`src/rtl/sr_arb_serializer.sv`:
```
// Purpose : round-robin arbiter between two parallel-word requesters feeding one
//           parallel-in shift register that serializes the granted word.
// Latency : accept edge -> first serial bit valid next cycle; frame = WIDTH+2 cycles.
// Backpr. : requesters hold req until granted; no grant while a frame is in flight.
//
// Ports:
//   clk, reset (sync, active-low)
//   req_a/data_a, req_b/data_b : requests and parallel words
//   gnt_a, gnt_b               : combinational grants (IDLE only)
//   q                          : shift register contents
//   ser_out, ser_valid         : serial bit and its qualifier
//   src_id                     : owner of current/last frame (0 = A, 1 = B)
//   busy, done                 : not-IDLE flag, end-of-frame pulse
module sr_arb_serializer #(
  parameter int WIDTH     = 8,
  parameter bit MSB_FIRST = 1'b1
) (
  input  logic             clk,
  input  logic             reset,
  input  logic             req_a,
  input  logic [WIDTH-1:0] data_a,
  input  logic             req_b,
  input  logic [WIDTH-1:0] data_b,
  output logic             gnt_a,
  output logic             gnt_b,
  output logic [WIDTH-1:0] q,
  output logic             ser_out,
  output logic             ser_valid,
  output logic             src_id,
  output logic             busy,
  output logic             done
);

  localparam int CW = $clog2(WIDTH) + 1;
  localparam logic [CW-1:0] LAST_CNT = CW'(WIDTH - 1);

  localparam logic [1:0] IDLE  = 2'd0;
  localparam logic [1:0] SHIFT = 2'd1;
  localparam logic [1:0] DONE  = 2'd2;

  logic [1:0]    state;
  logic [CW-1:0] cnt;
  logic          last_src;

  // Grants are suppressed while reset is low so that reset visibly wins over
  // an accept at the same edge.
  always_comb begin
    gnt_a = 1'b0;
    gnt_b = 1'b0;
    if (reset && state == IDLE) begin
      if (req_a && req_b) begin
        // Tie: the requester that did not own the last frame wins.
        gnt_a = last_src;
        gnt_b = ~last_src;
      end else begin
        gnt_a = req_a;
        gnt_b = req_b;
      end
    end
  end

  always_ff @(posedge clk) begin
    if (!reset) begin
      state    <= IDLE;
      q        <= '0;
      cnt      <= '0;
      src_id   <= 1'b0;
      last_src <= 1'b1;
    end else begin
      case (state)
        IDLE: begin
          if (gnt_a || gnt_b) begin
            q        <= gnt_b ? data_b : data_a;
            src_id   <= gnt_b;
            last_src <= gnt_b;
            cnt      <= '0;
            state    <= SHIFT;
          end
        end
        SHIFT: begin
          if (MSB_FIRST) q <= {q[WIDTH-2:0], 1'b0};
          else           q <= {1'b0, q[WIDTH-1:1]};
          cnt <= cnt + CW'(1);
          if (cnt == LAST_CNT) state <= DONE;
        end
        DONE:    state <= IDLE;
        default: state <= IDLE;
      endcase
    end
  end

  assign busy      = (state != IDLE);
  assign done      = (state == DONE);
  assign ser_valid = (state == SHIFT);
  assign ser_out   = ser_valid & (MSB_FIRST ? q[WIDTH-1] : q[0]);

endmodule
```
`config.mk`:
```
export PLATFORM = asap7
export DESIGN_NAME = sr_arb_serializer
export DESIGN_NICKNAME = d
export VERILOG_FILES = /design/src/rtl/sr_arb_serializer.sv
export SDC_FILE = /design/constraint.sdc
export NUM_CORES = 1
export LEC_CHECK = 0
export ABC_CLOCK_PERIOD_IN_PS = 296
export BUFFER_PORTS_ARGS = -buffer_cell BUFx4_ASAP7_75t_R
export CAP_MARGIN = 20
export CELL_PAD_IN_SITES_DETAIL_PLACEMENT = 1
export CELL_PAD_IN_SITES_GLOBAL_PLACEMENT = 1
export CORE_UTILIZATION = 38
export CORNER = TC
export CTS_CLUSTER_SIZE = 30
export DETAILED_ROUTE_END_ITERATION = 16
export GPL_TIMING_DRIVEN = 0
export PLACE_DENSITY = 0.78
export SETUP_SLACK_MARGIN = 40.0
export SLEW_MARGIN = 15
export SYNTH_ARGS = -nofsm -noshare
export SYNTH_HDL_FRONTEND = slang
export SYNTH_SLANG_ARGS = --single-unit
```
`constraint.sdc`:
```
# times in ps, capacitances in fF
create_clock -name clk -period 296 [get_ports clk]
set_clock_uncertainty 10 [all_clocks]
set_input_delay 59.2 -clock clk [delete_from_list [all_inputs] [get_ports clk]]
set_output_delay 59.2 -clock clk [all_outputs]
set_load 2 [all_outputs]
```
Word level (Yosys, flattened, before mapping). Index checks and enable logic that the tools add are counted.

Bits in registers: 16. Logic and storage cells: 34. Input port bits: 20. Output and inout bits: 15.

Bitwise logic cells: 2. Reductions and logical operators: 9. Muxes and demuxes: 12. Equal/unequal tests: 5. $add $sub $neg: 1.

Operator list (count): $mux W8 (2); $pmux W8 S2 (1); $pmux W4 S2 (1); $reduce_and A2 Y1 (3); $add A4 B1 Y4 const B (1); $eq A4 B3 Y1 const B (1); $mux W1 (4); $mux W2 (2); $mux W4 (1); $ne A2 B1 Y1 const B (2); $pmux W2 S2 (1); $reduce_bool A2 Y1 (2); $eq A2 B1 Y1 const B (1); $eq A2 B2 Y1 const B (1); $logic_and A1 B1 Y1 (2); $logic_not A2 Y1 (1); $and A1 B1 Y1 (1); $logic_or A1 B1 Y1 (1); $not A1 Y1 (1).

Depth between registers and ports, before layout. Gate-level depths: netlist (run 1).

Depth after elaboration: 6. Mapped depth: 8.

Worst setup path before layout (run 1). OpenSTA, ideal clock, no wires.

Kind: register -> register. Start: reg state[0]. End: reg q[0]. Buffers on the path: 1. Arrival time: 208.3 ps. Stages on the path, launching flop included: 8. Setup slack: 57.3 ps. Library setup time: 20.4 ps. Cells stage by stage: DFFHQNx1 > BUFx12f > AND3x2 > NAND2x2 > INVx6 > AND2x2 > AO21x1 > AO32x1.

Word-level cells in the longest chain between the ends: 6.

Ends and longest elaborated chain: start: declaration (line 41) `logic [1:0] state;`; start signal: assignment (line 64) `state <= IDLE;`; start signal: assignment (line 77) `state <= SHIFT;`; start signal: assignment (line 84) `if (cnt == LAST_CNT) state <= DONE;`; $logic_not A2 Y1 * (line 50) `if (reset && state == IDLE) begin`; $logic_and A1 B1 Y1 * (line 50); $mux W1 * (line 50); net gnt_b (line 25) `output logic gnt_b,`; $mux W8 or $logic_or A1 B1 Y1 (tied branches) (line 73, 72); $mux W8 or $ne A2 B1 Y1 (tied branches); $pmux W8 S2 or $reduce_and A2 Y1 (tied branches); end signal: assignment (line 73) `q <= gnt_b ? data_b : data_a;`; end signal: assignment (line 81) `if (MSB_FIRST) q <= {q[WIDTH-2:0], 1'b0};`; end signal: assignment (line 82) `else q <= {1'b0, q[WIDTH-1:1]};`; end: declaration (line 26) `output logic [WIDTH-1:0] q,`.

The timed path passes the listed nets; every way through them passes the cells marked *. The select of a mux whose other input is x is not followed. A chain may end at the register's enable or synchronous reset.

Final worst setup path (run 1).
Start: reg state[0]. End: out gnt_b.

Word-level cells in the longest chain between the ends: 3.

Ends and longest elaborated chain (line): $logic_not A2 Y1 (50); $logic_and A1 B1 Y1 (50); $mux W1 (50); end: declaration (25).

No other way between the ends.

==> metrics.md, run 1 <==
| Metric | Value |
|---|---|
| Status | `complete, no violations` |
| Initial Util | `39.7%` |
| Relative slew margins | `83.6%` |
| Gpl congestion | `roughly 0.46` |
| CTS Buf Count | `3` |
| # port buffers | `34` |
| Die height | `7.85 um` |
| H-tree depth | `1` |
| M2 Track Usage GR | `a little over an eighth` |
| Crit path time final | `281 ps` |
| Post-DP HPWL | `236 um` |
| Die ar. | `around 62 sq um` |
| Worst EP arrival | `212 ps` |
| M3 usage | `between 10% and 20%` |
| Startpoint types | `flop` |
| Placed insts | `between 150 and 200` |
| CTS Sinks | `16` |
| Via count | `~1.2k` |
| Post-DRT Antenna Nets | `0` |
| Clk root buf | `BUFx2` |
| TritonRoute pass-1 iters | `2` |
| CP peak stage delay | `58 ps` |
| Min-Delay Path Class | `input pin to flop` |
| Fin nets | `178` |
| Finished Layout Cells | `199` |
| Syn. warnings | `1` |
| # hold bufs at CTS | `0` |
| Tot Pwr | `around 180 uW` |
| CP max FO | `4` |
| Worst path slowest cell | `DFFHQNx1` |
| Worst EP required | `between 200 and 250 ps` |
| FFs w/ async S/R, synth | `0%` |
| CTS max path bufs | `2` |
| Drt drc | `0` |
| M4 GRT Util | `under 10%` |
| Post-synth top area share | `roughly 36%` |
| Critical path, cell by cell | `BUFx12 > AND3x4 > NAND2x2 > INVx6 > BUFx4f` |
| Synth cell types | `24` |
| Placed Area | `17.7 sq um` |
| I/O pin count | `35` |
| Most frequent cells in the layout | `BUFx4 (30), AO21x1 (16), DFFHQNx1 (16)` |
| Max Cap Violations | `0` |
| Synthesis-to-finish area growth | `51.1%` |
| Slew Limit Fails | `0` |
| Final Hold Viols | `0` |
| Pre-CTS setup slack | `21.5 ps` |
| Type of the worst setup path | `flop to primary output` |
| Antenna diodes | `0` |
| Die X | `a little under 8 um` |
| Vias in the first global route | `1221` |
| Seq/Total Area, Yosys | `a little over a third` |
| Core ar. | `roughly 33 sq um` |
| Busiest grt layer | `M3` |
| Least-Margin Pin Slew | `~53 ps` |
| Syn Nets | `between 100 and 150` |
| Layout cell share with drive strength beyond 1 | `47.1%` |
| DR WL/cell | `between 1.5 and 2 um` |
| Drt via density | `between 5 and 6` |
| Cell area after synthesis | `between 10 and 15 sq um` |
| Lkg Pwr | `approximately 0.020 uW` |
| First-pass GRT wire length | `approximately 540 um` |
| GRT Util Overall | `slightly above 7%` |
| Final instance area | `around 20 sq um` |
| Clock latency on the worst-skew pair | `between 40 and 50 ps` |
| Mapped Cells | `approximately 110` |
| Endpoints failing setup | `0` |
| DRT iter0 DRCs | `13` |
| Final setup TNS | `0 ps` |
| Setup WS post-layout | `between 15 and 20 ps` |
| Commonest non-fill, non-tap cell in the layout | `BUFx4` |
| Pwr/cell area | `between 8000 and 9000 mW/mm^2` |
| Pin count of the biggest net entering global routing | `11` |
| Unrepaired setup endpoints after global routing | `yes` |
| Rows | `21` |
| Mean Syn Cell Area | `0.123 sq um` |
| CTS tree | `done` |
| GRT overflow | `0` |
| Clock transition at path regs | `31 ps` |
| WL final | `between 300 and 400 um` |
| Worst vdd ir | `about 6.0 mV` |
| Setup crit end kind | `primary output` |
| Fmax | `approximately 3.6 GHz` |
| Yosys top cell by area | `DFFHQNx1` |
| Register bit total from synthesis | `16` |
| Commonest register cell after synthesis | `DFFHQNx1` |
| Fin crit share | `a little over nine tenths` |
| Top area cells in the synthesized netlist | `DFFHQNx1 (36%), AO21x1 (11%), AO32x1 (7.2%)` |
==> kinds of logic after synthesis <==
group,Yosys count,share of synthesized area (%)
AOI/OAI and AO/OA,37,29.3
and+or+nand+nor,31,21.9
buffers and inverters,21,11.6
DFF,16,35.8
xor gates and xnor gates,1,1.23
==> per-stage QoR <==
stage / utilization (%) / hold WS [ps]
global placement: 54.1 / 52.2
finish: 60.0 / 45.2
CTS: 58.9 / 45.3
global route: 60.0 / 43.2
floorplan: - / 50.2
detailed placement: 54.1 / 52.4
==> path summary, 6_finish.rpt <==
kind / depth (start not counted) / to / slack, ps / start
max: 5 / gnt_b / 15 / state[0]
min: 3 / q[0] / 45 / data_a[0]
max reg2reg: 9 / q[4] / 26 / state[0]
min reg2reg: 2 / src_id / 52 / src_id
==> final cells by class <==
| class | instances | area, sq um |
|---|---|---|
| Fill cell | 263 | 13.1 |
| Multi-Input combinational cell | 69 | 7.12 |
| Tap cell | 42 | 1.22 |
| Sequential cell | 16 | 4.67 |
| Inverter | 17 | 0.977 |
| Buffer | 4 | 0.569 |
| Clock buffer | 4 | 0.335 |
| Timing Repair Buffer | 47 | 4.78 |
==> worst max-delay path, delay by kind of cell, from the launching register on <==
kind	cells	cell delay [ps]
and+or+nand+nor	2	47
buffers and inverters	3	59
DFF	1	58
==> layer usage <==
layer	routed length [um]	part of all wire [%]
M2	115	35
M3	168	51
M4	25	7.5
M5	22	6.6
M6	0	0
M7	0	0
==> flip-flops by register name, summed over array words and instances, names as in the netlist <==
register  cells
cnt           4
last_src      1
q             8
src_id        1
state         2
==> cells in the mapped netlist, types with 2 or more instances <==
master	count
NAND2x2	2
INVx1	15
OA21x2	6
OR3x1	3
AO21x1	16
AND3x1	7
NOR2x1	4
DFFHQNx1	16
NAND2x1	9
AOI21x1	4
AO32x1	8
AND2x2	4
==> timing repair <==
| action | 4_1_cts | 5_1_grt |
|---|---|---|
| setup buffers | 10 | 3 |
| pin swaps | 3 | 2 |
| setup endpoints to repair | 6 | 14 |
| resized for setup | 11 | 3 |
| cloned | 0 | 0 |
==> power by group <==
group,internal [uW],switching (uW),total (uW)
logic,36.6,26.6,63.2
registers,71.0,3.93,74.9
clock network,16.6,22.0,38.6
total,124,52.5,177
Power figures use the tool's default switching activity.
==> run 2: changes to the inputs <==
BUFFER_PORTS_ARGS = default   (was -buffer_cell BUFx4_ASAP7_75t_R)
CORE_UTILIZATION = 46   (was 38)
DONT_BUFFER_PORTS = 1   (was default)
PLACE_DENSITY = 0.77   (was 0.78)
==> run 2 against run 1 <==
Net effect: via count is 14% lower; utilization is 3.7 points lower; sequential share of layout area is 6.8 points higher; cell count is 22% lower; hold slack worse by 23 ps; sequential power hardly changed; die area is 13% lower; largest power group unchanged.
==> metrics.md, run 2 (same netlist as run 1, synthesis figures left out) <==
| Metric | Value |
|---|---|
| Tot Pwr | `155 uW (-13%)` |
| Clk root buf | `BUFx2` |
| Psw | `47.0 uW (-10%)` |
| Core ar. | `27.1 sq um (-17%)` |
| Fmax | `3.82 GHz (+7.3%)` |
| Final Hold Viols | `0 (unchanged)` |
| Min-Delay Path Class | `input pin to flop` |
| Worst EP arrival | `193 ps (-19 ps)` |
| CTS max path bufs | `2 (unchanged)` |
| Relative slew margins | `85.1% (+1.5 points)` |
| CTS Buf Count | `3 (unchanged)` |
| Critical R2R Launch | `state[0]` |
| Endpoints failing setup | `0 (unchanged)` |
| Reg2Reg Depth | `7 (-2)` |
| Filler cell count | `212 (-19%)` |
| Top Registers | `q x8, cnt x4, state x2` |
| Worst vdd ir | `3.86 mV (-35%)` |
| Switch share | `30.4% (+0.71 points)` |
| Most frequent cells in the layout | `AO21x1 (16), DFFHQNx1 (16), INVx1 (14)` |
| TritonRoute pass-1 iters | `2 (unchanged)` |
| Drt via density | `6.45 (+11%)` |
| Unrepaired setup endpoints after global routing | `yes` |
| Logic pwr share | `27.2% (-8.5 points)` |
| Initial Util | `48.0% (+8.2 points)` |
| Setup crit end kind | `primary output` |
| Antenna diodes | `0 (unchanged)` |
| Reg power frac | `48.4% (+6.0 points)` |
| Layout cell share with drive strength beyond 1 | `29.1% (-18 points)` |
| Fin nets | `138 (-22%)` |
| Synthesis-to-finish area growth | `17.5%` |
| Max reg flops | `8 (unchanged)` |
| Least-Margin Pin Slew | `47.7 ps (-4.83 ps)` |
| GRT overflow | `0 (unchanged)` |
| Die X | `7.32 um (-6.8%)` |
| Crit path time final | `262 ps (-19.1 ps)` |
| Setup WS post-layout | `34.2 ps (+19.1 ps)` |
| Post-DP HPWL | `210 um (-11%)` |
| Vias in the first global route | `1037 (-15%)` |
| Pin count of the biggest net entering global routing | `11 (unchanged)` |
| Lkg Pwr | `0.0136 uW (-32%)` |
| Clock latency on the worst-skew pair | `44 ps (-2 ps)` |
| CP max FO | `5 (+1)` |
| Pwr/cell area | `10100 mW/mm^2 (+12%)` |
| CTS Sinks | `16 (unchanged)` |
| Die height | `7.32 um (-6.8%)` |
| Post-DRT Antenna Nets | `0 (unchanged)` |
| I/O pin count | `35 (unchanged)` |
| Largest reg by FF count | `q` |
| WL final | `286 um (-14%)` |
| # port buffers | `0 (-100%)` |
| Gpl congestion | `0.498 (+7.1%)` |
| Clock Power Share | `24.3% (+2.5 points)` |
| Fin crit share | `88.4% (-6.4 points)` |
| P_int | `108 uW (-13%)` |
| Rows | `19 (-9.5%)` |
| Worst EP required | `227 ps (about the same)` |
| Drt drc | `0 (unchanged)` |
| CTS tree | `done` |
| Hold_sp | `req_a` |
| DRT iter0 DRCs | `13 (unchanged)` |
| Max Cap Violations | `0 (unchanged)` |
| Status | `complete, no violations` |
| Internal reg-to-reg setup slack | `41 ps (+16 ps)` |
| GRT Util Overall | `6.87% (-0.29 points)` |
| WHS Path Cells | `2 (-1)` |
| Pre-CTS setup slack | `44.6 ps (+23.1 ps)` |
| Die ar. | `53.6 sq um (-13%)` |
| DR WL/cell | `1.85 um (+11%)` |
| Placed insts | `144 (-21%)` |
| Startpoint types | `flop` |
| Slew Limit Fails | `0 (unchanged)` |
| # hold bufs at CTS | `0 (unchanged)` |
| Clock transition at path regs | `31 ps (about the same)` |
| Hold EP | `last_src` |
| Type of the worst setup path | `flop to primary output` |
| Finished Layout Cells | `155 (-22%)` |
| H-tree depth | `1 (unchanged)` |
| Via count | `999 (-14%)` |
| First-pass GRT wire length | `458 um (-16%)` |
| Final setup TNS | `0 ps (unchanged)` |
| Reg2reg end | `q[1]` |
run 2: changes by cell type in the layout (fill, tap and decap cells not counted):
cell,delta
BUFx2,+1
BUFx4,-30
BUFx4f,-1
INVx8,+1
AND2x4,-1
INVx11,-1
BUFx3,-8
INVx4,+1
AND2x2,+1
BUFx6f,-3
run 2: routing by layer:
metal  vias up  wire length (um)  GRT usage (%)
M1         386                 -              -
M2         521               102           14.2
M3          73               131           13.9
M4          19                38           3.70
M5           0                14           1.73
M6           0                 0              0
M7           -                 0              0
run 2: critical path, cell delays in order (launching register included):
cell and delay, ps:
DFFHQNx1 57, BUFx12 31, AND3x4 29, NAND2x2 18, INVx6 12
run 2: how the worst max path moves through the flow:
| stage | start | to | slack [ps] | depth (start not counted) |
|---|---|---|---|---|
| after CTS | state[0] | gnt_b | 35 | 4 |
| after floorplan | state[0] | q[0] | 57 | 7 |
| after detailed placement | state[0] | q[3] | 45 | 7 |
| after global routing | state[0] | gnt_b | 28 | 4 |
| after global placement | state[0] | q[7] | 46 | 7 |
| final | state[0] | gnt_b | 34 | 4 |
run 2: per-stage QoR:
| stage | hold slack [ps] | utilization (%) | instance area, sq um |
|---|---|---|---|
| detailed placement | 52.3 | 52.0 | 14.1 |
| global route | 19.7 | 56.3 | 15.3 |
| global placement | 52.1 | 52.0 | 14.1 |
| finish | 22.4 | 56.3 | 15.3 |
| floorplan | 50.2 | - | 13.0 |
| CTS | 22.1 | 56.2 | 15.3 |
run 2: repair_timing:
item,4_1_cts,5_1_grt
endpoints found under the setup margin,3,11
cloned,2,0
pin swaps,2,1
setup buffers,5,0
resized for setup,5,1
run 2: area by class of cell:
type / instances / area, sq um / area share, %
multi-input cells: 69 / 7.06 / 46.1
flip-flops and latches: 16 / 4.67 / 30.5
well taps: 38 / 1.11 / 7.25
inverters: 17 / 0.933 / 6.10
plain buffers: 4 / 0.569 / 3.72
repair buffers: 6 / 0.539 / 3.53
clock buffers: 4 / 0.335 / 2.19
repair inverters: 1 / 0.0875 / 0.572
run 2: power groups by stage:
stage | logic, uW | registers [uW] | clock network (uW)
after floorplan | 34.6 | 77.4 | 0
after global placement | 37.7 | 77.6 | 0
after detailed placement | 38.1 | 77.8 | 0
after CTS | 42.4 | 74.9 | 38.1
after global routing | 44.3 | 75.1 | 40.1
final | 42.1 | 74.8 | 37.6
==> run 3: changes to the inputs <==
ABC_AREA = 1   (was default)
CORE_UTILIZATION = 48   (was 46)
PLACE_DENSITY = 0.79   (was 0.77)
==> run 3 against run 2 <==
Net effect: non-clock buffer count increased by 7; critical endpoint is now ser_out; largest cell class unchanged; design area rose by 32%; utilization grew 0.38 points.
==> metrics.md, run 3 <==
| Metric | Value |
|---|---|
| Type of the worst setup path | `flop to primary output` |
| Syn Nets | `158 (+25%)` |
| Most frequent cells in the layout | `AOI21x1 (22), OAI21x1 (20), INVx1 (16), DFFHQNx1 (16), NAND2x1 (13)` |
| Clock latency on the worst-skew pair | `43 ps (about the same)` |
| Final setup TNS | `0 ps (unchanged)` |
| Final Util | `56.7% (+0.38 points)` |
| CP max FO | `10 (+5)` |
| Die ar. | `64.6 sq um (+21%)` |
| Crit path time final | `252 ps (-9.97 ps)` |
| Seq/Total Area, Yosys | `26.7% (-9.2 points)` |
| Drt drc | `0 (unchanged)` |
| Critical path, cell by cell | `BUFx6f > INVx4 > AND3x4` |
| Endpoints failing setup | `0 (unchanged)` |
| Min-Delay Path Class | `input pin to flop` |
| Yosys top cell by area | `DFFHQNx1` |
| Unrepaired setup endpoints after global routing | `yes` |
| Fin crit share | `85.1% (-3.4 points)` |
| Lkg Pwr | `0.0160 uW (+17%)` |
| Hold EP | `q[2]` |
| Startpoint types | `flop` |
| Synthesis-to-finish area growth | `15.4%` |
| Synth cell count leaders | `AOI21x1 (22), OAI21x1 (20), INVx1 (17)` |
| Top area cells in the synthesized netlist | `DFFHQNx1 (27%), AOI21x1 (15%), OAI21x1 (13%)` |
| Placed Area | `18.8 sq um (+33%)` |
| Mean Syn Cell Area | `0.127 sq um (+3.2%)` |
| Syn. warnings | `1 (unchanged)` |
| Max Cap Violations | `0 (unchanged)` |
| Pwr/cell area | `8740 mW/mm^2 (-13%)` |
| Vias in the first global route | `1212 (+17%)` |
| Count leader, synth | `AOI21x1` |
| Internal reg-to-reg setup slack | `50 ps (+9 ps)` |
| CP peak stage delay | `57 ps (about the same)` |
| Fmax | `3.97 GHz (+4.0%)` |
| Layout cell share with drive strength beyond 1 | `30.7% (+1.6 points)` |
| Fin nets | `172 (+25%)` |
| Compound-Gate Fraction of Synth Area | `32.8% (+3.5 points)` |
| WP buf/inv | `2 (unchanged)` |
| CTS max path bufs | `2 (unchanged)` |
| Synth cell types | `23 (-4.2%)` |
| Worst EP arrival | `183 ps (-10 ps)` |
| CTS Buf Count | `3 (unchanged)` |
| Worst path depth | `3 (-1)` |
| Final instance area | `20.2 sq um (+32%)` |
| Gpl congestion | `0.492 (-1.2%)` |
| Hold_sp | `data_a[2]` |
| Mapped Cells | `138 (+30%)` |
| I/O pin count | `35 (unchanged)` |
| DR WL/cell | `1.90 um (+3.1%)` |
| H-tree depth | `1 (unchanged)` |
| Via count | `1166 (+17%)` |
| Status | `complete, no violations` |
| Largest reg by FF count | `q` |
| Post-synthesis simple-gate area fraction | `28.3% (+6.4 points)` |
| XOR/XNOR Fraction of Synth Area | `0.917% (-0.32 points)` |
| Worst hold slack | `25.6 ps (+3.17 ps)` |
| Max reg flops | `8 (unchanged)` |
| Relative slew margins | `80.0% (-5.1 points)` |
| Clk root buf | `BUFx2` |
| Cell area after synthesis | `17.5 sq um (+34%)` |
| Post-DP HPWL | `281 um (+34%)` |
| Initial Util | `49.1% (+1.2 points)` |
| Worst EP required | `227 ps (about the same)` |
| Rows | `22 (+3)` |
| Least-Margin Pin Slew | `64.0 ps (+16.3 ps)` |
| Commonest register cell after synthesis | `DFFHQNx1` |
| DRT iter0 DRCs | `17 (+4)` |
| Register bit total from synthesis | `16 (unchanged)` |
| Reg2reg end | `q[3]` |
| CTS Sinks | `16 (unchanged)` |
| Antenna diodes | `0 (unchanged)` |
| First-pass GRT wire length | `583 um (+27%)` |
| Top Registers | `q x8, cnt x4, state x2` |
| TritonRoute pass-1 iters | `3 (+1)` |
| GRT Util Overall | `7.21% (+0.34 points)` |
| Reg2Reg Depth | `8 (+1)` |
| Drt via density | `6.01 (-6.7%)` |
| Worst path slowest cell | `DFFHQNx1` |
| WL final | `369 um (+29%)` |
| CTS tree | `done` |
| Die height | `8.04 um (+9.8%)` |
| # port buffers | `0 (unchanged)` |
| Slew Limit Fails | `0 (unchanged)` |
| Post-synth top area share | `26.7% (-9.2 points)` |
| GRT overflow | `0 (unchanged)` |
| Worst vdd ir | `2.59 mV (-33%)` |
| Setup crit end kind | `primary output` |
| Commonest non-fill, non-tap cell in the layout | `AOI21x1` |
| Die X | `8.04 um (+9.8%)` |
| Clock transition at path regs | `29 ps (-2 ps)` |
| FFs w/ async S/R, synth | `0% (unchanged)` |
| Final Hold Viols | `0 (unchanged)` |
| Critical R2R Launch | `state[0]` |
| WHS Path Cells | `4 (+2)` |
| Pin count of the biggest net entering global routing | `11 (unchanged)` |
| Core ar. | `35.6 sq um (+31%)` |
| Area share of fa/ha/maj cells after synthesis | `0% (unchanged)` |
| Top Family by Delay on Critical Path | `flip-flops` |
| Largest family of logic cells by synthesized area | `compound AO/OA/AOI/OAI gates` |
| Post-DRT Antenna Nets | `0 (unchanged)` |
## run 3: cell count changes after synthesis, sizes merged, moves of 2 or more
cell | previous run | this run
OA21 | 6 | 4
AND2 | 4 | 1
OAI21 | 1 | 20
BUF | 4 | 8
NOR2 | 4 | 16
AOI21 | 4 | 22
AND3 | 8 | 2
AO32 | 8 | 1
AO21 | 16 | 2
NOR3 | 0 | 7
INV | 17 | 21
NAND2 | 11 | 14
OR3 | 3 | 1
## run 3: layer usage
| layer | wire (um) | vias to the layer above | global-route usage (%) |
|---|---|---|---|
| M6 | 0 | 0 | 0 |
| M5 | 14 | 0 | 2.25 |
| M1 | - | 473 | - |
| M3 | 186 | 53 | 15.5 |
| M7 | 0 | - | 0 |
| M2 | 134 | 626 | 14.1 |
| M4 | 34 | 14 | 3.08 |
## run 3: cell families after synthesis
kind of cell    after synthesis
xor+xnor                      1
compound gates               50
simple gates                 42
buf+inv                      29
flops                        16
## run 3: tightest hold or removal path, stage by stage
cell and delay (ps):
AOI21x1 6, OAI21x1 9, AOI21x1 13, NOR2x2 9
## run 3: worst max-delay path by stage
stage	startpoint	end	slack, ps
final	state[0]	ser_out	44
after global routing	state[0]	gnt_a	39
after CTS	state[0]	gnt_a	32
after detailed placement	reset	q[1]	23
after global placement	reset	q[1]	27
after floorplan	reset	q[0]	49
## run 3: layout make-up
| class | count | area (sq um) |
|---|---|---|
| Multi-Input combinational cell | 93 | 11.2 |
| Timing Repair Buffer | 9 | 0.846 |
| Clock buffer | 3 | 0.219 |
| Tap cell | 44 | 1.28 |
| Inverter | 21 | 1.04 |
| Buffer | 8 | 0.977 |
| Sequential cell | 16 | 4.67 |
| Fill cell | 269 | 15.4 |
## run 3: per-stage QoR
step / power (uW) / std cells / setup WS, ps
global placement: 142 / 182 / 27.0
CTS: 174 / 188 / 32.3
detailed placement: 143 / 182 / 23.4
finish: 177 / 194 / 44.2
global route: 182 / 194 / 39.0
floorplan: 137 / 138 / 49.5
## run 3: timing repair
action,in CTS,in global routing
setup buffers,3,6
gates resized for setup,1,5
pin swaps,1,2
setup endpoints to repair,11,14
hold buffers,0,0
## run 3: power by group
part           leakage, uW  switching [uW]  internal (uW)
Sequential         0.00359            4.03           72.2
Combinational       0.0122            44.9           25.1
Clock             0.000205            19.7           10.6
